**config.mk**
```make
export PLATFORM = ihp-sg13g2
export DESIGN_NAME = pipeline_hazard_ctrl_flat
export DESIGN_NICKNAME = d
export VERILOG_FILES = /design/src/rtl/pipeline_hazard_ctrl_if.sv /design/src/rtl/pipeline_hazard_ctrl.sv /design/src/flat_wrapper.sv
export SDC_FILE = /design/constraint.sdc
export NUM_CORES = 1
export LEC_CHECK = 0
export ABC_AREA = 1
export BUFFER_PORTS_ARGS = -buffer_cell sg13g2_buf_2
export CORE_MARGIN = 17
export CORE_UTILIZATION = 44
export DETAILED_ROUTE_END_ITERATION = 16
export PLACE_DENSITY = 0.91
export SLEW_MARGIN = 20
export SYNTH_ARGS = -nofsm -noshare
export SYNTH_HDL_FRONTEND = slang
export SYNTH_SLANG_ARGS = --single-unit
```
**constraint.sdc**
```tcl
create_clock -name clk -period 1.28 [get_ports clk]
set_input_delay 0.128 -clock clk [delete_from_list [all_inputs] [get_ports clk]]
set_output_delay 0.128 -clock clk [all_outputs]
set_load 0.1 [all_outputs]
```
**src/rtl/pipeline_hazard_ctrl_if.sv**
```systemverilog
// Hazard controller handshake bundle: pipeline status in, stall/flush controls out.
// master = pipeline datapath side, slave = hazard controller.
interface pipeline_hazard_ctrl_if;
  logic [4:0] ID_rsAddr;
  logic [4:0] ID_rtAddr;
  logic       ID_UsesRs;
  logic       ID_UsesRt;
  logic       EX_MemtoReg;
  logic [4:0] EX_wAddr;
  logic       EX_Taken;
  logic       EX_MduStart;
  logic       MEM_Req;
  logic       MEM_Ready;
  logic       PC_stall;
  logic       IF_ID_stall;
  logic       IF_ID_flush;
  logic       ID_EX_clr;
  logic       EX_stall;

  modport master (
    output ID_rsAddr, ID_rtAddr, ID_UsesRs, ID_UsesRt,
    output EX_MemtoReg, EX_wAddr, EX_Taken, EX_MduStart,
    output MEM_Req, MEM_Ready,
    input  PC_stall, IF_ID_stall, IF_ID_flush,
    input  ID_EX_clr, EX_stall
  );

  modport slave (
    input  ID_rsAddr, ID_rtAddr, ID_UsesRs, ID_UsesRt,
    input  EX_MemtoReg, EX_wAddr, EX_Taken, EX_MduStart,
    input  MEM_Req, MEM_Ready,
    output PC_stall, IF_ID_stall, IF_ID_flush,
    output ID_EX_clr, EX_stall
  );
endinterface

```
**src/rtl/pipeline_hazard_ctrl.sv**
```systemverilog
// Stall/flush sequencer for the 5-stage pipeline (load-use, redirect, MDU, dmem wait).
// Optional perf counters built when HAZ_PERF_CNT_EN is defined.
module pipeline_hazard_ctrl #(
  parameter int MDU_LAT = 32,
  parameter int CNT_W   = 32
) (
  input  logic             clk,
  input  logic             rst_n,
  pipeline_hazard_ctrl_if.slave hz,
  output logic [CNT_W-1:0] stall_cnt,
  output logic [CNT_W-1:0] flush_cnt
);

  typedef enum logic [1:0] {
    RUN      = 2'd0,
    MDU_BUSY = 2'd1,
    MEM_WAIT = 2'd2
  } state_t;

  localparam logic [7:0] MDU_INIT = 8'(MDU_LAT - 2);

  state_t     state_q, state_d;
  logic [7:0] cnt_q, cnt_d;
  logic       res_q, res_d;
  logic       hold;
  logic       bubble;
  logic       redirect;
  logic       load_use;
  logic       mem_miss;

  assign mem_miss = hz.MEM_Req & ~hz.MEM_Ready;

  assign load_use = hz.EX_MemtoReg & (hz.EX_wAddr != 5'd0) &
    ((hz.ID_UsesRs & (hz.ID_rsAddr == hz.EX_wAddr)) |
     (hz.ID_UsesRt & (hz.ID_rtAddr == hz.EX_wAddr)));

  always_ff @(posedge clk or negedge rst_n) begin
    if (!rst_n) begin
      state_q <= RUN;
      cnt_q   <= 8'd0;
      res_q   <= 1'b0;
    end else begin
      state_q <= state_d;
      cnt_q   <= cnt_d;
      res_q   <= res_d;
    end
  end

  always_comb begin
    state_d  = state_q;
    cnt_d    = cnt_q;
    res_d    = res_q;
    hold     = 1'b0;
    bubble   = 1'b0;
    redirect = 1'b0;
    unique case (state_q)
      MEM_WAIT: begin
        // res_q remembers an MDU op frozen underneath the memory wait
        if (hz.MEM_Ready) begin
          state_d = res_q ? MDU_BUSY : RUN;
          res_d   = 1'b0;
        end else begin
          hold = 1'b1;
        end
      end
      MDU_BUSY: begin
        if (mem_miss) begin
          hold    = 1'b1;
          res_d   = 1'b1;
          state_d = MEM_WAIT;
        end else begin
          redirect = hz.EX_Taken;
          if (cnt_q != 8'd0) begin
            hold  = ~hz.EX_Taken;
            cnt_d = cnt_q - 8'd1;
          end else begin
            state_d = RUN;
          end
        end
      end
      default: begin
        if (mem_miss) begin
          hold    = 1'b1;
          res_d   = 1'b0;
          state_d = MEM_WAIT;
        end else if (hz.EX_Taken) begin
          redirect = 1'b1;
        end else if (hz.EX_MduStart) begin
          hold    = 1'b1;
          cnt_d   = MDU_INIT;
          state_d = MDU_BUSY;
        end else begin
          bubble = load_use;
        end
      end
    endcase
  end

  assign hz.PC_stall    = hold | bubble;
  assign hz.IF_ID_stall = hold | bubble;
  assign hz.EX_stall    = hold;
  assign hz.IF_ID_flush = redirect;
  assign hz.ID_EX_clr   = redirect | bubble;

`ifdef HAZ_PERF_CNT_EN
  always_ff @(posedge clk or negedge rst_n) begin
    if (!rst_n) begin
      stall_cnt <= '0;
      flush_cnt <= '0;
    end else begin
      stall_cnt <= stall_cnt + CNT_W'(hold | bubble);
      flush_cnt <= flush_cnt + CNT_W'(redirect);
    end
  end
`else
  assign stall_cnt = '0;
  assign flush_cnt = '0;
`endif

endmodule

```
**src/flat_wrapper.sv**
```systemverilog
// flat-port wrapper written by rule: the top's interface ports become plain ports
module pipeline_hazard_ctrl_flat 
#(
  parameter int MDU_LAT = 32,
  parameter int CNT_W   = 32
)
  (clk, rst_n, stall_cnt, flush_cnt, hz_ID_rsAddr, hz_ID_rtAddr, hz_ID_UsesRs, hz_ID_UsesRt, hz_EX_MemtoReg, hz_EX_wAddr, hz_EX_Taken, hz_EX_MduStart, hz_MEM_Req, hz_MEM_Ready, hz_PC_stall, hz_IF_ID_stall, hz_IF_ID_flush, hz_ID_EX_clr, hz_EX_stall);
  pipeline_hazard_ctrl_if hz_i ();
  input  logic clk;
  input  logic rst_n;
  output logic [CNT_W-1:0] stall_cnt;
  output logic [CNT_W-1:0] flush_cnt;
  input wire logic [$bits(hz_i.ID_rsAddr)-1:0] hz_ID_rsAddr;
  input wire logic [$bits(hz_i.ID_rtAddr)-1:0] hz_ID_rtAddr;
  input wire logic [$bits(hz_i.ID_UsesRs)-1:0] hz_ID_UsesRs;
  input wire logic [$bits(hz_i.ID_UsesRt)-1:0] hz_ID_UsesRt;
  input wire logic [$bits(hz_i.EX_MemtoReg)-1:0] hz_EX_MemtoReg;
  input wire logic [$bits(hz_i.EX_wAddr)-1:0] hz_EX_wAddr;
  input wire logic [$bits(hz_i.EX_Taken)-1:0] hz_EX_Taken;
  input wire logic [$bits(hz_i.EX_MduStart)-1:0] hz_EX_MduStart;
  input wire logic [$bits(hz_i.MEM_Req)-1:0] hz_MEM_Req;
  input wire logic [$bits(hz_i.MEM_Ready)-1:0] hz_MEM_Ready;
  output wire logic [$bits(hz_i.PC_stall)-1:0] hz_PC_stall;
  output wire logic [$bits(hz_i.IF_ID_stall)-1:0] hz_IF_ID_stall;
  output wire logic [$bits(hz_i.IF_ID_flush)-1:0] hz_IF_ID_flush;
  output wire logic [$bits(hz_i.ID_EX_clr)-1:0] hz_ID_EX_clr;
  output wire logic [$bits(hz_i.EX_stall)-1:0] hz_EX_stall;
  assign hz_i.ID_rsAddr = hz_ID_rsAddr;
  assign hz_i.ID_rtAddr = hz_ID_rtAddr;
  assign hz_i.ID_UsesRs = hz_ID_UsesRs;
  assign hz_i.ID_UsesRt = hz_ID_UsesRt;
  assign hz_i.EX_MemtoReg = hz_EX_MemtoReg;
  assign hz_i.EX_wAddr = hz_EX_wAddr;
  assign hz_i.EX_Taken = hz_EX_Taken;
  assign hz_i.EX_MduStart = hz_EX_MduStart;
  assign hz_i.MEM_Req = hz_MEM_Req;
  assign hz_i.MEM_Ready = hz_MEM_Ready;
  assign hz_PC_stall = hz_i.PC_stall;
  assign hz_IF_ID_stall = hz_i.IF_ID_stall;
  assign hz_IF_ID_flush = hz_i.IF_ID_flush;
  assign hz_ID_EX_clr = hz_i.ID_EX_clr;
  assign hz_EX_stall = hz_i.EX_stall;
  pipeline_hazard_ctrl #(.MDU_LAT(MDU_LAT), .CNT_W(CNT_W)) u_core (.clk(clk), .rst_n(rst_n), .hz(hz_i), .stall_cnt(stall_cnt), .flush_cnt(flush_cnt));
endmodule
```
**ihp-sg13g2_excerpts/config.mk**
```make
# From ihp-sg13g2/config.mk (excerpt)
# A value set with ?= is a default, which the design's own settings replace.
export DONT_USE_CELLS += \
sg13g2_lgcp_1 \
sg13g2_sighold \
sg13g2_slgcp_1 \
sg13g2_dfrbp_2
export IO_PLACER_V ?= Metal2
export IO_PLACER_H ?= Metal3
export CORE_MARGIN ?= 17.5
export PLACE_DENSITY ?= 0.65
export MIN_ROUTING_LAYER    ?= Metal2
export MAX_ROUTING_LAYER    ?= Metal5
```
**ihp-sg13g2_excerpts/tech.lef**
```lef
# From ihp-sg13g2/lef/sg13g2_tech.lef (excerpt)
LAYER Metal2
  TYPE ROUTING ;
  DIRECTION VERTICAL ;
  PITCH 0.48 ;
  WIDTH 0.20 ;
END Metal2
LAYER Metal3
  TYPE ROUTING ;
  DIRECTION HORIZONTAL ;
  PITCH 0.42 ;
  WIDTH 0.20 ;
END Metal3
LAYER Metal4
  TYPE ROUTING ;
  DIRECTION VERTICAL ;
  PITCH 0.48 ;
  WIDTH 0.20 ;
END Metal4
LAYER Metal5
  TYPE ROUTING ;
  DIRECTION HORIZONTAL ;
  PITCH 0.42 ;
  WIDTH 0.20 ;
END Metal5
# From ihp-sg13g2/lef/sg13g2_stdcell.lef (excerpt)
SITE CoreSite
  CLASS CORE ;
  SIZE 0.48 BY 3.78 ;
END CoreSite
```
**ihp-sg13g2_excerpts/setRC.tcl**
```tcl
# From ihp-sg13g2/setRC.tcl (excerpt)
# Resistance in kohm and capacitance in pF, per um of wire. Final timing uses extracted values instead.
set_layer_rc -layer Metal2 -resistance 2.53519E-03 -capacitance 1.69121E-04
set_layer_rc -layer Metal3 -resistance 1.54329E-03 -capacitance 1.82832E-04
set_layer_rc -layer Metal4 -resistance 6.31424E-04 -capacitance 1.66454E-04
set_layer_rc -layer Metal5 -resistance 6.84051E-04 -capacitance 8.57431E-05
set_wire_rc -signal -resistance 2.07259E-03 -capacitance 1.73072E-04
set_wire_rc -clock -resistance 2.48603E-03 -capacitance 1.44812E-04
```
**ihp-sg13g2_excerpts/cells.lib**
```liberty
/* An excerpt, not the whole library; the values are those that the flow read. Cells: for some kinds
   of gate, the type with the most total area after synthesis of run 1. Some cells of the worst
   setup path after synthesis of run 1 are included. Some of that path's arcs have their delay
   table, in full. Everything else is left out. */
/* ihp-sg13g2/lib/sg13g2_stdcell_typ_1p20V_25C.lib */
library (sg13g2_stdcell_typ_1p20V_25C) {
  delay_model : table_lookup;
  capacitive_load_unit (1,pf);
  leakage_power_unit : "1pW";
  time_unit : "1ns";
  voltage_unit : "1V";
  input_threshold_pct_fall : 50;
  input_threshold_pct_rise : 50;
  nom_temperature : 25;
  nom_voltage : 1.2;
  output_threshold_pct_fall : 50;
  output_threshold_pct_rise : 50;
  slew_lower_threshold_pct_fall : 20;
  slew_lower_threshold_pct_rise : 20;
  slew_upper_threshold_pct_fall : 80;
  slew_upper_threshold_pct_rise : 80;
  operating_conditions (sg13g2_stdcell_typ_1p20V_25C) {
    process : 1;
    temperature : 25;
    voltage : 1.2;
  }
  lu_table_template (TIMING_DELAY_7x7ds1) {
    variable_1 : input_net_transition;
    variable_2 : total_output_net_capacitance;
  }
  cell (sg13g2_buf_1) {
    area : 7.2576;
    cell_leakage_power : 110.317;
    pin (X) {
      direction : "output";
      function : "A";
      max_capacitance : 0.3;
      timing () {
        related_pin : "A";
        timing_sense : positive_unate;
        timing_type : combinational;
        cell_fall (TIMING_DELAY_7x7ds1) {
          index_1 ("0.0186, 0.0966, 0.174, 0.3294, 0.6408, 1.263, 2.5074");
          index_2 ("0.001, 0.0234, 0.039, 0.0648, 0.108, 0.18, 0.3");
          values ( \
            "0.0526983, 0.107891, 0.142774, 0.200168, 0.296146, 0.455843, 0.722237", \
            "0.0854813, 0.142136, 0.177085, 0.234525, 0.330515, 0.491617, 0.756459", \
            "0.105421, 0.163464, 0.198522, 0.256115, 0.352066, 0.511884, 0.778005", \
            "0.132725, 0.194589, 0.229552, 0.287209, 0.383192, 0.54323, 0.809102", \
            "0.16867, 0.237272, 0.27227, 0.32979, 0.425438, 0.585066, 0.851331", \
            "0.212305, 0.292907, 0.329177, 0.387075, 0.482603, 0.641712, 0.908017", \
            "0.262584, 0.362418, 0.402889, 0.463657, 0.559591, 0.719389, 0.985341" \
          );
        }
      }
    }
    pin (A) {
      direction : "input";
      capacitance : 0.00226339;
    }
  }
  cell (sg13g2_dfrbpq_1) {
    area : 48.9888;
    cell_leakage_power : 510.516;
    pin (Q) {
      direction : "output";
      function : "IQ";
      max_capacitance : 0.3;
      timing () {
        related_pin : "CLK";
        timing_sense : non_unate;
        timing_type : rising_edge;
        cell_fall (TIMING_DELAY_7x7ds1) {
          index_1 ("0.0186, 0.0966, 0.174, 0.3294, 0.6408, 1.263, 2.5074");
          index_2 ("0.001, 0.0234, 0.039, 0.0648, 0.108, 0.18, 0.3");
          values ( \
            "0.154285, 0.209118, 0.243731, 0.300859, 0.396453, 0.555453, 0.820278", \
            "0.191894, 0.246853, 0.281603, 0.338701, 0.434144, 0.593605, 0.857955", \
            "0.217177, 0.272107, 0.306819, 0.363899, 0.459339, 0.618299, 0.883161", \
            "0.253708, 0.308658, 0.343414, 0.400468, 0.495945, 0.654813, 0.919667", \
            "0.304544, 0.359502, 0.394272, 0.451322, 0.546755, 0.705678, 0.97054", \
            "0.373717, 0.428682, 0.463415, 0.520528, 0.615938, 0.774976, 1.03977", \
            "0.460282, 0.51517, 0.549932, 0.607023, 0.702482, 0.861511, 1.12629" \
          );
        }
      }
    }
    pin (CLK) {
      direction : "input";
      capacitance : 0.00276968;
    }
    pin (D) {
      direction : "input";
      capacitance : 0.00141962;
    }
    pin (RESET_B) {
      direction : "input";
      capacitance : 0.00508666;
    }
    ff (IQ,IQN) {
      clear : "RESET_B'";
      clocked_on : "CLK";
      next_state : "D";
    }
  }
  cell (sg13g2_nand2_1) {
    area : 7.2576;
    cell_leakage_power : 81.2456;
    pin (Y) {
      direction : "output";
      function : "!(A*B)";
      max_capacitance : 0.3;
    }
    pin (A) {
      direction : "input";
      capacitance : 0.00288593;
    }
    pin (B) {
      direction : "input";
      capacitance : 0.00297812;
    }
  }
  cell (sg13g2_nor3_2) {
    area : 16.3296;
    pin (Y) {
      direction : "output";
      function : "!(A+B+C)";
      max_capacitance : 0.6;
      timing () {
        related_pin : "C";
        timing_sense : negative_unate;
        timing_type : combinational;
        cell_rise (TIMING_DELAY_7x7ds1) {
          index_1 ("0.0186, 0.0966, 0.174, 0.3294, 0.6408, 1.263, 2.5074");
          index_2 ("0.001, 0.0468, 0.078, 0.1296, 0.216, 0.36, 0.6");
          values ( \
            "0.0462979, 0.253526, 0.390759, 0.617562, 0.997037, 1.62928, 2.68308", \
            "0.0695274, 0.282839, 0.420789, 0.648393, 1.02916, 1.66096, 2.71514", \
            "0.0837911, 0.313448, 0.451341, 0.678827, 1.05892, 1.69223, 2.74592", \
            "0.103388, 0.372808, 0.514885, 0.74282, 1.1224, 1.75539, 2.80949", \
            "0.131708, 0.469908, 0.631673, 0.872589, 1.25616, 1.88833, 2.94145", \
            "0.171893, 0.606864, 0.806901, 1.08925, 1.50625, 2.1514, 3.20189", \
            "0.229713, 0.794729, 1.05377, 1.40776, 1.91268, 2.63493, 3.73142" \
          );
        }
      }
    }
    pin (A) {
      direction : "input";
      capacitance : 0.00575969;
    }
    pin (B) {
      direction : "input";
      capacitance : 0.0057518;
    }
    pin (C) {
      direction : "input";
      capacitance : 0.00557185;
    }
  }
}
```
* Word level (Yosys, flattened, before mapping) *
Cells that the tools add are included.

word-level totals
  word-level logic and storage cells = 68
  register bits after elaboration = 11
  input port bits = 24

cells by class
  reduce and logical (&&, ||, !) cells = 9
  mux-type cells = 33
  bitwise logic cells = 12
  $add $sub $neg = 1
  eq/ne operators = 10

operator list
  cell                 count
  $mux 8               5
  $mux 1               17
  $pmux 8 s2           1
  $mux 2               6
  $eq 5x5->1           2
  $reduce_bool 8->1    1
  $sub 8x1->8 const B  1
  $ne 2x1->1 const B   3
  $pmux 1 s2           3
  $and 1x1->1          5
  $reduce_and 5->1     1
  $reduce_bool 5->1    1
  $ne 4x1->1 const B   1
  $not 1->1            4
  $pmux 2 s2           1
  $reduce_and 4->1     1
  $reduce_bool 2->1    2
  $reduce_bool 4->1    1
  $ne 3x2->1 const B   1
  $or 1x1->1           3
  $reduce_and 3->1     1
  $eq 2x1->1 const B   1
  $eq 2x2->1 const B   1
  $ne 2x2->1 const B   1
  $reduce_or 2->1      1

* Longest topological paths before layout *
Gate-level depths: netlist of run 1.

  depth after elaboration = 9
  gate-level depth with buffers = 10

* Least setup slack after synthesis of run 1 *
OpenSTA, ideal clock, no wires.

  path kind = register -> output
  start = register u_core.cnt_q[0]
  end = output port hz_PC_stall
  slack = -0.696 ns
  data arrival time = 1.848 ns
  stages on the path, launching flop included = 9
  path buffers = 2
  cells stage by stage = dfrbpq_1 -> nor2_2 -> nand3_1 -> nor3_2 -> nand3_1 -> buf_4 -> nand3_1 -> nand3_1 -> buf_1

on the way
  cells in the longest elaborated chain, start to end = 5

ends and longest elaborated chain
  element                 RTL line                    source
  from (decl)             pipeline_hazard_ctrl.sv:23  logic [7:0] cnt_q, cnt_d;
  from (signal assigned)  pipeline_hazard_ctrl.sv:44  cnt_q <= cnt_d;
  $reduce_bool 8->1       pipeline_hazard_ctrl.sv:73  if (cnt_q != 8'd0) begin
  $mux 1                  pipeline_hazard_ctrl.sv:73
  $mux 1                  pipeline_hazard_ctrl.sv:67  if (mem_miss) begin
  $pmux 1 s2              pipeline_hazard_ctrl.sv:56  unique case (state_q)
  $or 1x1->1              n/a
  to (decl)               flat_wrapper.sv:23          output wire logic [$bits(hz_i.PC_stall)-1:0] hz_PC_stall;

Every way passes these cells.

* Worst setup path after layout of run 1 *
  start = register u_core.cnt_q[0]
  end = output port hz_IF_ID_stall

on the way
  cells in the longest elaborated chain, start to end = 5

ends and longest elaborated chain
  element            RTL line                     source
  $reduce_bool 8->1  pipeline_hazard_ctrl.sv:73
  $mux 1             pipeline_hazard_ctrl.sv:73
  $mux 1             pipeline_hazard_ctrl.sv:67
  $pmux 1 s2         pipeline_hazard_ctrl.sv:56
  $or 1x1->1         pipeline_hazard_ctrl.sv:100  assign hz.IF_ID_stall = hold | bubble;
  to (decl)          flat_wrapper.sv:24           output wire logic [$bits(hz_i.IF_ID_stall)-1:0] hz_IF_ID_stall;

Every way passes these cells.

* Cells and area after synthesis of run 1, for the excerpt's cell types *
instances and area
  library cell      count  total area (um2)
  dfrbpq_1          11     538.9
  buf_1             65     471.7
  nand2_1           34     246.8
  nor3_2            1      16.3
  other types (19)  89     823.7
  all cells         200    2097.4

* Worst setup path after synthesis of run 1, arc by arc *
OpenSTA, ideal clock, no wires.

launch
  path kind = register -> output
  clock arrival at the launching flip-flop = 0.0000 ns

arcs
  library cell  arc     transitions  slew at the input (ns)  output load (pF)  cell delay (ns)
  dfrbpq_1      CLK->Q  rise->fall   0.0000                  0.0172            0.1850
  nor2_2        A->Y    fall->rise   0.0610                  0.0117            0.0858
  nand3_1       A->Y    rise->fall   0.0704                  0.0112            0.1260
  nor3_2        C->Y    fall->rise   0.1202                  0.0088            0.1109
  nand3_1       A->Y    rise->fall   0.1049                  0.0036            0.0882
  buf_4         A->X    fall->fall   0.0685                  0.0256            0.1036
  nand3_1       A->Y    fall->rise   0.0357                  0.0060            0.0461
  nand3_1       B->Y    rise->fall   0.0590                  0.1022            0.6765
  buf_1         A->X    fall->fall   0.8338                  0.1000            0.4255

end of the path
  data arrival time = 1.8476 ns
  required time = 1.1520 ns
  slack = -0.6956 ns

==> results of run 1 <==
-- power by group through the flow --
stage	registers (uW)	logic [uW]	clock network, uW
after detailed placement	724	1200	0
final	711	1390	121
after CTS	708	1320	122
after floorplan	708	1040	0
after global placement	720	1190	0
after global routing	717	1500	139
-- flip-flops by register name, indices dropped and copies added (netlist names) --
register / count
u_core.res_q: 1
u_core.cnt_q: 8
u_core.state_q: 2
-- cells by family after synthesis --
kind of cell | after synthesis | share of synthesized area, %
compound gates | 10 | 4.84
xor+xnor | 6 | 4.15
buf+inv | 86 | 29.2
flops | 11 | 25.7
other cells | 1 | 0.346
simple gates | 86 | 35.7
-- final timing paths --
kind | to | slack [ns] | cells after the start
worst max register to register | u_core.cnt_q[6]$_DFFE_PN0P_ | 0.09 | 11
max in group asynchronous | u_core.res_q$_DFFE_PN0P_ | 0.83 | 2
worst min register to register | u_core.cnt_q[7]$_DFFE_PN0P_ | 0.30 | 1
worst min-delay path | u_core.cnt_q[2]$_DFFE_PN0P_ | 0.15 | 1
min in group clk | u_core.res_q$_DFFE_PN0P_ | 0.16 | 3
worst max-delay path | hz_IF_ID_stall | -0.06 | 8
-- critical path, cell delays in order (launching register included) --
cell      delay (ns)
dfrbpq_2        0.20
nor2_2          0.06
nand3_1         0.14
nor3_2          0.11
nand3_1         0.12
nand3_1         0.09
nand3_1         0.10
buf_4           0.12
buf_16          0.09
-- area by class of cell --
| cell class | instances | share of cell area, % |
|---|---|---|
| Sequential cell | 11 | 20.7 |
| Inverter | 19 | 3.92 |
| Multi-Input combinational cell | 102 | 35.9 |
| Tie cell | 64 | 17.6 |
| Clock buffer | 3 | 1.03 |
| Timing Repair Buffer | 48 | 20.6 |
| Clock inverter | 1 | 0.206 |
-- routing by layer --
layer / share of wire [%] / up-vias
Metal5: 0.66 / -
Metal4: 6.4 / 2
Metal3: 41 / 53
Metal2: 52 / 515
Metal1: - / 602
-- placed cells by master, fill, tap and decap left out --
cell type,synthesis,routed
a21oi_1,4,4
a21oi_2,2,2
buf_1,65,15
buf_16,0,2
buf_2,0,29
buf_4,1,1
buf_8,1,4
dfrbpq_1,11,7
dfrbpq_2,0,4
inv_1,19,20
nand2_1,34,33
nand2_2,10,11
nand2b_1,2,2
nand3_1,13,13
nand4_1,6,6
nor2_1,10,8
nor2_2,1,3
nor2b_1,2,2
nor2b_2,2,2
nor3_1,3,3
nor3_2,1,1
nor4_1,2,2
o21ai_1,4,4
tielo,1,64
xnor2_1,1,1
xor2_1,5,5
-- what timing repair did --
item                                    4_1_cts  5_1_grt
endpoints found under the hold margin         0        0
pin swaps                                     4        4
resized for setup                             7        7
endpoints found under the setup margin        3       14
setup buffers                                15        4
-- through the flow --
stage / cells / hold slack, ns / power [uW] / TNS (ns) / setup slack, ns
3_5_place_dp: 230 / 0.281 / 1930 / 0 / 0.0604
6_report: 248 / 0.154 / 2220 / -0.143 / -0.0599
2_1_floorplan: 263 / 0.225 / 1750 / -0.934 / -0.567
3_3_place_gp: 230 / 0.276 / 1910 / 0 / 0.117
4_1_cts: 249 / 0.155 / 2150 / -0.0901 / -0.0430
5_1_grt: 248 / 0.138 / 2350 / -0.474 / -0.156
==> implementation parameters, run 1 <==
Parameter                              Value

Run status
  Status    finished, violations left
  Violated checks    negative setup slack

Clock network
  Number of sinks handled by clock tree synthesis    11
  CTS Root Buffer Type    buf_2
  CTS Buf Count    3
  Clock tree from TritonCTS    done
  Cts-stage hold buffer count    0
  Number of buffers between clock root and the deepest sink    2
  Worst skew pair latency    ~0.17 ns
  Register clock-pin slew on the reported worst setup and hold paths    roughly 0.070 ns
  CTS H-tree lvls    1

Detailed routing
  Routed vias    1172
  Vias per Instance    roughly 4.7
  Metal3 layer wire length in the routed design    roughly 2.2 mm
  Routed len/inst    approximately 21 um
  Pre-Repair DR Iteration Count    4
  DRC violations left    0
  Total routed wirelength    5.29 mm
  Routed Antenna Nets    0
  Wire length the detailed router placed on Metal2    between 2 and 3 mm
  Length of routed Metal4 wiring    339 um
  Initial drt markers    about 140

Yosys
  Number of different library cells in the post-synthesis netlist    23
  Total of flip-flops plus latches after synthesis    11
  Post-synthesis cell type with the largest combined area    dfrbpq_1
  Area share of the largest cell type after synthesis    25.7%
  Most used standard cell by instance count after synthesis    buf_1
  Mean Syn Cell Area    10.5 um2
  Synth warn    1
  Post-Synthesis Cell Area    0.00210 mm2
  Most area-consuming cells after synthesis    dfrbpq_1 26%, buf_1 22%, nand2_1 12%, nand3_1 5.6%, nand2_2 5.2%
  Gate count of the mapped netlist    200
  Flip-flop cell with the highest count after synthesis    dfrbpq_1
  Most used standard cells in the synthesized netlist    65 x buf_1, 34 x nand2_1, 19 x inv_1
  Register area share after synthesis    25.7%

Power
  Clock network power share    5.4%
  Lkg Pwr    0.129 uW
  Net Sw Power    1100 uW
  Power density over the cells    around 840 mW/mm2
  Internal    between 1000 and 1500 uW
  Combinational power share    62.6%
  IR drop worst, VDD    around 7.6 mV
  Switching Fraction    approximately half
  Fraction of power consumed by sequential logic    between 30% and 40%

Setup path
  CP Launch Point    u_core.cnt_q[0]$_DFFE_PN0P_
  Required time of the critical path    about 1.2 ns
  Class of the most critical setup path    flip-flop to primary output
  Maximum fanout count along the critical path    2
  Worst EP arrival    about 1.2 ns
  Category of the worst setup path capture point    primary output
  R2r startpoint    u_core.cnt_q[0]$_DFFE_PN0P_
  Setup crit start kind    flip-flop

Global routing
  Grt total ovfl    0
  Metal2 track utilization from global routing    between 15 and 20%
  Metal3 track demand over resource in global routing    between 10% and 20%
  Gr busiest metal    Metal2
  Number of global-route vias before repair    1159
  Metal4 layer usage reported by global route    less than 1%
  All-Layer GR Usage    6.56%
  Wire length of the first global-routing pass    roughly 7.7 mm
  Maximum number of pins on one net before global-route repair    9
  Antenna violations before repair    0

STA
  Post-route worst setup slack    -0.0599 ns
  Transition time at the pin with the least slew margin    0.228 ns
  Final number of hold-violating endpoints    0
  Setup repair after global routing missed its margin    true
  Min cycle time layout    approximately 1.3 ns
  Max Slew Vio Count    0
  Share of the clock period used by the worst path after layout    105%
  Number of max-fanout violations in the final report    0
  Fmax achieved    about 750 MHz
  Worst slew margin relative to its limit    around 90%
  Number of failing setup endpoints in the final timing report    3
  Clk_skew    about 0.0071 ns

Finish
  Filler cell count    about 230
  Reg area    between 500 and 600 um2
  Layout Cell Area excl Fill    about 0.0026 mm2
  Net count of the finished layout    about 270
  P&R area growth vs syn    25.9%
  Finished Core Util    59.9%
  Diodes inserted    0
  Footprint of the multi-input gates    949 um2
  Share of layout cells above drive strength 1    approximately a quarter

Floorplan
  Tap cells    0
  Die extent in y    103 um
  Cell row count    17
  Core area    about 0.0044 mm2
  Initial standard-cell utilization of the core    a little under half
  IO Pins    93
  Die X-Extent    between 100 and 150 um
  Die area    0.0106 mm2

Run
  Maxcap violations    0

Hold path
  Min-Delay Path Class    input port to asynchronous set/reset pin

Placed design
  Total placed instance area    between 0.002 and 0.0025 mm2
  Port Buf Inserts    28
  Detailed Place HPWL    4.13 mm
  Placer's final routability congestion estimate    ~0.54
Note: power is estimated with default switching activity, not from simulation.
==> run 2: changes to the inputs <==
RECOVER_POWER = 25   (was not set)
==> implementation parameters, run 2 (synthesis gave the netlist of run 1 again) <==
Parameter                              Value

Global routing
  Metal4 layer usage reported by global route    0.503%
  Grt total ovfl    0
  Gr busiest metal    Metal2
  All-Layer GR Usage    under 10%
  Metal3 track demand over resource in global routing    around a tenth
  Wire length of the first global-routing pass    roughly 7.7 mm
  Metal2 track utilization from global routing    about 16%
  Number of global-route vias before repair    1159
  Antenna violations before repair    0
  Maximum number of pins on one net before global-route repair    9

Clock network
  CTS Buf Count    3
  Number of buffers between clock root and the deepest sink    2
  CTS H-tree lvls    1
  Clock tree from TritonCTS    done
  Number of sinks handled by clock tree synthesis    11
  Worst skew pair latency    approximately 0.17 ns
  CTS Root Buffer Type    buf_2
  Register clock-pin slew on the reported worst setup and hold paths    roughly 0.07 ns

Power
  Switching Fraction    49.6%
  Power density over the cells    843 mW/mm2
  Internal    roughly 1100 uW
  Lkg Pwr    between 0.1 and 0.15 uW
  IR drop worst, VDD    approximately 7.6 mV
  Net Sw Power    about 1100 uW
  Combinational power share    a little over three fifths
  Clock network power share    under 10%
  Fraction of power consumed by sequential logic    roughly 32%

Floorplan
  Core area    about 0.0044 mm2
  Initial standard-cell utilization of the core    47.6%
  IO Pins    93
  Die X-Extent    roughly 100 um
  Tap cells    0
  Cell row count    17
  Die extent in y    103 um
  Die area    ~0.011 mm2

Detailed routing
  Routed len/inst    around 21 um
  Vias per Instance    4.77
  Pre-Repair DR Iteration Count    4
  Routed vias    1184
  Total routed wirelength    between 5 and 6 mm
  Metal3 layer wire length in the routed design    2.15 mm
  Initial drt markers    about 130
  Wire length the detailed router placed on Metal2    2.80 mm
  DRC violations left    0
  Routed Antenna Nets    0
  Length of routed Metal4 wiring    295 um

STA
  Fmax achieved    around 750 MHz
  Number of max-fanout violations in the final report    0
  Max Slew Vio Count    0
  Final Hold Slack    0.156 ns
  Share of the clock period used by the worst path after layout    104%
  Post-route worst setup slack    -0.0564 ns
  Transition time at the pin with the least slew margin    0.225 ns
  Final number of hold-violating endpoints    0
  Worst slew margin relative to its limit    about nine tenths
  Min cycle time layout    1.34 ns
  Setup repair after global routing missed its margin    true
  Clk_skew    0.00707 ns
  Number of failing setup endpoints in the final timing report    3

Finish
  P&R area growth vs syn    25.8%
  Diodes inserted    0
  Flip-flop count of the largest register, all copies and words added    8
  Layout Cell Area excl Fill    roughly 0.0026 mm2
  Non-filler cells in the finished layout    between 200 and 250
  Leading registers by flop count    u_core.cnt_q: 8 flops, u_core.state_q: 2 flops, u_core.res_q: 1 flops
  Share of layout cells above drive strength 1    23.4%
  Finished Core Util    roughly three fifths
  Net count of the finished layout    273
  Most flops, register    u_core.cnt_q
  Most frequent cells in the layout    64 x tielo, 33 x nand2_1, 28 x buf_2
  Most common library cell in the layout ignoring fill and taps    tielo
  Filler cell count    about 230

Placed design
  Total placed instance area    about 0.0024 mm2
  Placer's final routability congestion estimate    between 0.5 and 0.6
  Detailed Place HPWL    approximately 4.1 mm
  Cell count after placement    230
  Port Buf Inserts    28
  Worst slack at placement    between 0.06 and 0.07 ns

Run
  Maxcap violations    0

Run status
  Violated checks    negative setup slack
  Status    finished, violations left

Setup path
  Class of the most critical setup path    flip-flop to primary output
  Category of the worst setup path capture point    primary output
  Maximum fanout count along the critical path    2
  Minimum setup slack among reg-to-reg paths    approximately 0.080 ns
  Required time of the critical path    1.15 ns
  R2r startpoint    u_core.cnt_q[0]$_DFFE_PN0P_
  Setup crit start kind    flip-flop
  Worst EP arrival    roughly 1.2 ns
  Number of cells on the worst reg-to-reg path    11
  Critical R2R Capture    u_core.cnt_q[6]$_DFFE_PN0P_
  Critical path endpoint    hz_IF_ID_stall
  CP Launch Point    u_core.cnt_q[0]$_DFFE_PN0P_

Hold path
  Min-Delay Path Class    input port to flip-flop
-- run 2: timing repair --
action | in CTS | in global routing
hold buffers | 0 | 0
endpoints found under the setup margin | 3 | 14
gates resized for setup | 7 | 7
setup buffers | 15 | 4
pin swaps | 4 | 4
-- run 2: worst max-delay path: stages, from the launching register on --
cell      delay [ns]
dfrbpq_2        0.20
nor2_2          0.06
nand3_1         0.14
nor3_2          0.12
nand3_1         0.12
nand3_1         0.09
nand3_1         0.10
buf_4           0.12
buf_16          0.09
-- run 2: metrics by stage --
stage | setup TNS (ns) | power (uW)
2_1_floorplan | -0.934 | 1750
3_3_place_gp | 0 | 1910
3_5_place_dp | 0 | 1930
4_1_cts | -0.0901 | 2150
5_1_grt | -0.474 | 2350
6_report | -0.140 | 2220
-- run 2: power groups by stage --
stage	Clock [uW]	Combinational (uW)	Sequential [uW]
after detailed placement	0	1200	724
after floorplan	0	1040	708
final	121	1390	711
after global routing	139	1490	717
after global placement	0	1190	720
after CTS	122	1320	708
-- run 2: worst min path at each step --
stage                                   from                            end  cells past startpoint
2_1_floorplan                          rst_n    u_core.cnt_q[1]$_DFFE_PN0P_                      0
3_3_place_gp   u_core.state_q[1]$_DFFE_PN0P_  u_core.state_q[1]$_DFFE_PN0P_                      2
3_5_place_dp     u_core.cnt_q[7]$_DFFE_PN0P_    u_core.cnt_q[7]$_DFFE_PN0P_                      1
4_1_cts                                rst_n    u_core.cnt_q[2]$_DFFE_PN0P_                      1
5_1_grt                           hz_MEM_Req       u_core.res_q$_DFFE_PN0P_                      3
6_report                          hz_MEM_Req       u_core.res_q$_DFFE_PN0P_                      3
-- run 2: cell type report --
class,count,area (um2),share of cell area [%]
repair buffers,48,543,20.6
multi-input cells,102,949,36.0
tie cells,64,464,17.6
flip-flops and latches,11,546,20.7
inverters,19,103,3.92
clock inverters,1,5.44,0.206
clock buffers,3,27.2,1.03
-- run 2: metal layers --
| metal | up-vias | part of all wire (%) |
|---|---|---|
| Metal4 | 2 | 5.6 |
| Metal1 | 601 | - |
| Metal5 | - | 0.66 |
| Metal2 | 521 | 53 |
| Metal3 | 60 | 41 |
==> run 3: changes to the inputs <==
clock period = 1.5 ns   (was 1.28 ns; I/O delays follow)
==> implementation parameters, run 3 (synthesis gave the netlist of run 1 again) <==
Parameter                              Value

Setup path
  Required time of the critical path    1.35 ns
  Setup crit start kind    flip-flop
  Category of the worst setup path capture point    primary output
  Class of the most critical setup path    flip-flop to primary output
  Worst EP arrival    1.29 ns
  Maximum fanout count along the critical path    4

Placed design
  Worst slack at placement    about 0.26 ns
  Port Buf Inserts    28
  Placer's final routability congestion estimate    approximately 0.56
  Detailed Place HPWL    4.10 mm

Power
  Clock network power share    6.0%
  Fraction of power consumed by sequential logic    around a third
  Switching Fraction    51.1%
  Power density over the cells    715 mW/mm2
  Lkg Pwr    approximately 0.13 uW
  Combinational power share    59.4%
  Internal    864 uW
  IR drop worst, VDD    7.18 mV
  Net Sw Power    901 uW

Finish
  Most common library cell in the layout ignoring fill and taps    tielo
  Share of layout cells above drive strength 1    a little over a fifth
  Finished Core Util    ~56%
  P&R area growth vs syn    17.6%
  Diodes inserted    0
  Most frequent cells in the layout    64 x tielo, 34 x nand2_1, 28 x buf_2
  Net count of the finished layout    roughly 270
  Leading registers by flop count    u_core.cnt_q: 8 flops, u_core.state_q: 2 flops, u_core.res_q: 1 flops
  Filler cell count    262
  Flip-flop count of the largest register, all copies and words added    8
  Most flops, register    u_core.cnt_q

Floorplan
  Die area    about 0.011 mm2
  Die extent in y    103 um
  Core area    about 0.0044 mm2
  Die X-Extent    a little over 100 um
  Cell row count    17
  IO Pins    between 90 and 100
  Initial standard-cell utilization of the core    a little under half
  Tap cells    0

Run status
  Status    complete, no violations

Hold path
  Min-Delay Path Class    input port to flip-flop

Global routing
  Wire length of the first global-routing pass    7.01 mm
  All-Layer GR Usage    under 10%
  Maximum number of pins on one net before global-route repair    9
  Grt total ovfl    0
  Antenna violations before repair    0
  Number of global-route vias before repair    about 1100

Clock network
  CTS H-tree lvls    1
  Number of sinks handled by clock tree synthesis    11
  Clock tree from TritonCTS    done
  Worst skew pair latency    between 0.15 and 0.2 ns
  Cts-stage hold buffer count    0
  Register clock-pin slew on the reported worst setup and hold paths    roughly 0.070 ns
  Number of buffers between clock root and the deepest sink    2
  CTS Root Buffer Type    buf_2
  CTS Buf Count    3

Detailed routing
  DRC violations left    0
  Routed Antenna Nets    0
  Vias per Instance    4.51
  Initial drt markers    94
  Total routed wirelength    4.74 mm
  Routed len/inst    19.8 um
  Pre-Repair DR Iteration Count    4
  Routed vias    1083

STA
  Final number of hold-violating endpoints    0
  Number of failing setup endpoints in the final timing report    0
  Setup repair after global routing missed its margin    true
  Share of the clock period used by the worst path after layout    a little over nine tenths
  Max Slew Vio Count    0
  Min cycle time layout    1.44 ns
  Number of max-fanout violations in the final report    0
  Post-route worst setup slack    between 0.06 and 0.07 ns
  Transition time at the pin with the least slew margin    between 0.2 and 0.25 ns
  Clk_skew    around 0.0021 ns
  Fmax achieved    roughly 700 MHz
  Worst slew margin relative to its limit    90.8%

Run
  Maxcap violations    0
==> run 3: cell types whose count changed in the layout (fill, tap and decap cells not counted), moves of 2 or more <==
| cell | before | now |
|---|---|---|
| buf_1 | 16 | 11 |
| dfrbpq_1 | 7 | 9 |
| buf_8 | 4 | 2 |
| dfrbpq_2 | 4 | 2 |
| buf_16 | 2 | 0 |
==> run 3: per-stage QoR <==
step	setup TNS [ns]	hold slack (ns)	power, uW	area, um2	std cells
2_1_floorplan	-0.458	0.247	1490	2580	263
3_3_place_gp	0	0.277	1560	2340	229
3_5_place_dp	0	0.282	1570	2340	229
4_1_cts	0	0.167	1680	2380	233
5_1_grt	-0.136	0.167	1870	2470	240
6_report	0	0.169	1770	2470	240
==> run 3: power groups by stage <==
stage | Combinational (uW) | Sequential (uW) | Clock (uW)
6_report | 1050 | 609 | 107
5_1_grt | 1130 | 617 | 123
4_1_cts | 957 | 612 | 111
3_5_place_dp | 953 | 619 | 0
3_3_place_gp | 944 | 612 | 0
2_1_floorplan | 886 | 604 | 0
==> run 3: layout make-up <==
class                   instances  area (um2)  share of cell area, %
repair buffers                 40         383                   15.5
tie cells                      64         464                   18.8
flip-flops and latches         11         543                   22.0
inverters                      19         103                   4.19
clock buffers                   3        27.2                   1.10
multi-input cells             102         942                   38.2
clock inverters                 1        5.44                  0.221
==> run 3: final timing paths <==
| check | cells past startpoint | startpoint | to | slack [ns] |
|---|---|---|---|---|
| max | 8 | u_core.cnt_q[1]$_DFFE_PN0P_ | hz_IF_ID_stall | 0.06 |
| min in group asynchronous | 1 | rst_n | u_core.cnt_q[1]$_DFFE_PN0P_ | 0.21 |
| min reg2reg | 1 | u_core.cnt_q[7]$_DFFE_PN0P_ | u_core.cnt_q[7]$_DFFE_PN0P_ | 0.29 |
| min | 3 | hz_MEM_Req | u_core.res_q$_DFFE_PN0P_ | 0.17 |
| max reg2reg | 9 | u_core.cnt_q[1]$_DFFE_PN0P_ | u_core.state_q[1]$_DFFE_PN0P_ | 0.26 |
| max in group asynchronous | 2 | rst_n | u_core.cnt_q[4]$_DFFE_PN0P_ | 0.98 |
==> run 3: layer usage <==
| metal | part of all wire, % | wire [um] | GRT usage (%) | vias to the layer above |
|---|---|---|---|---|
| Metal3 | 42 | 1980 | 9.13 | 43 |
| Metal2 | 55 | 2610 | 15.5 | 455 |
| Metal4 | 3.1 | 147 | 0 | 0 |
| Metal5 | 0 | 0 | 0 | - |
| Metal1 | - | - | - | 585 |
==> run 3: critical path, cell delays in order, from the launching register on <==
cell and delay (ns):
dfrbpq_2 0.21, nor2_2 0.09, nand3_1 0.15, nor3_2 0.14
nand3_1 0.15, nand3_1 0.08, nand3_1 0.09, buf_4 0.10
buf_8 0.10
==> run 3: what timing repair did <==
| action | CTS | global route |
|---|---|---|
| gates resized for setup | 0 | 6 |
| endpoints found under the setup margin | 0 | 3 |
| endpoints found under the hold margin | 0 | 0 |
| setup buffers | 0 | 7 |
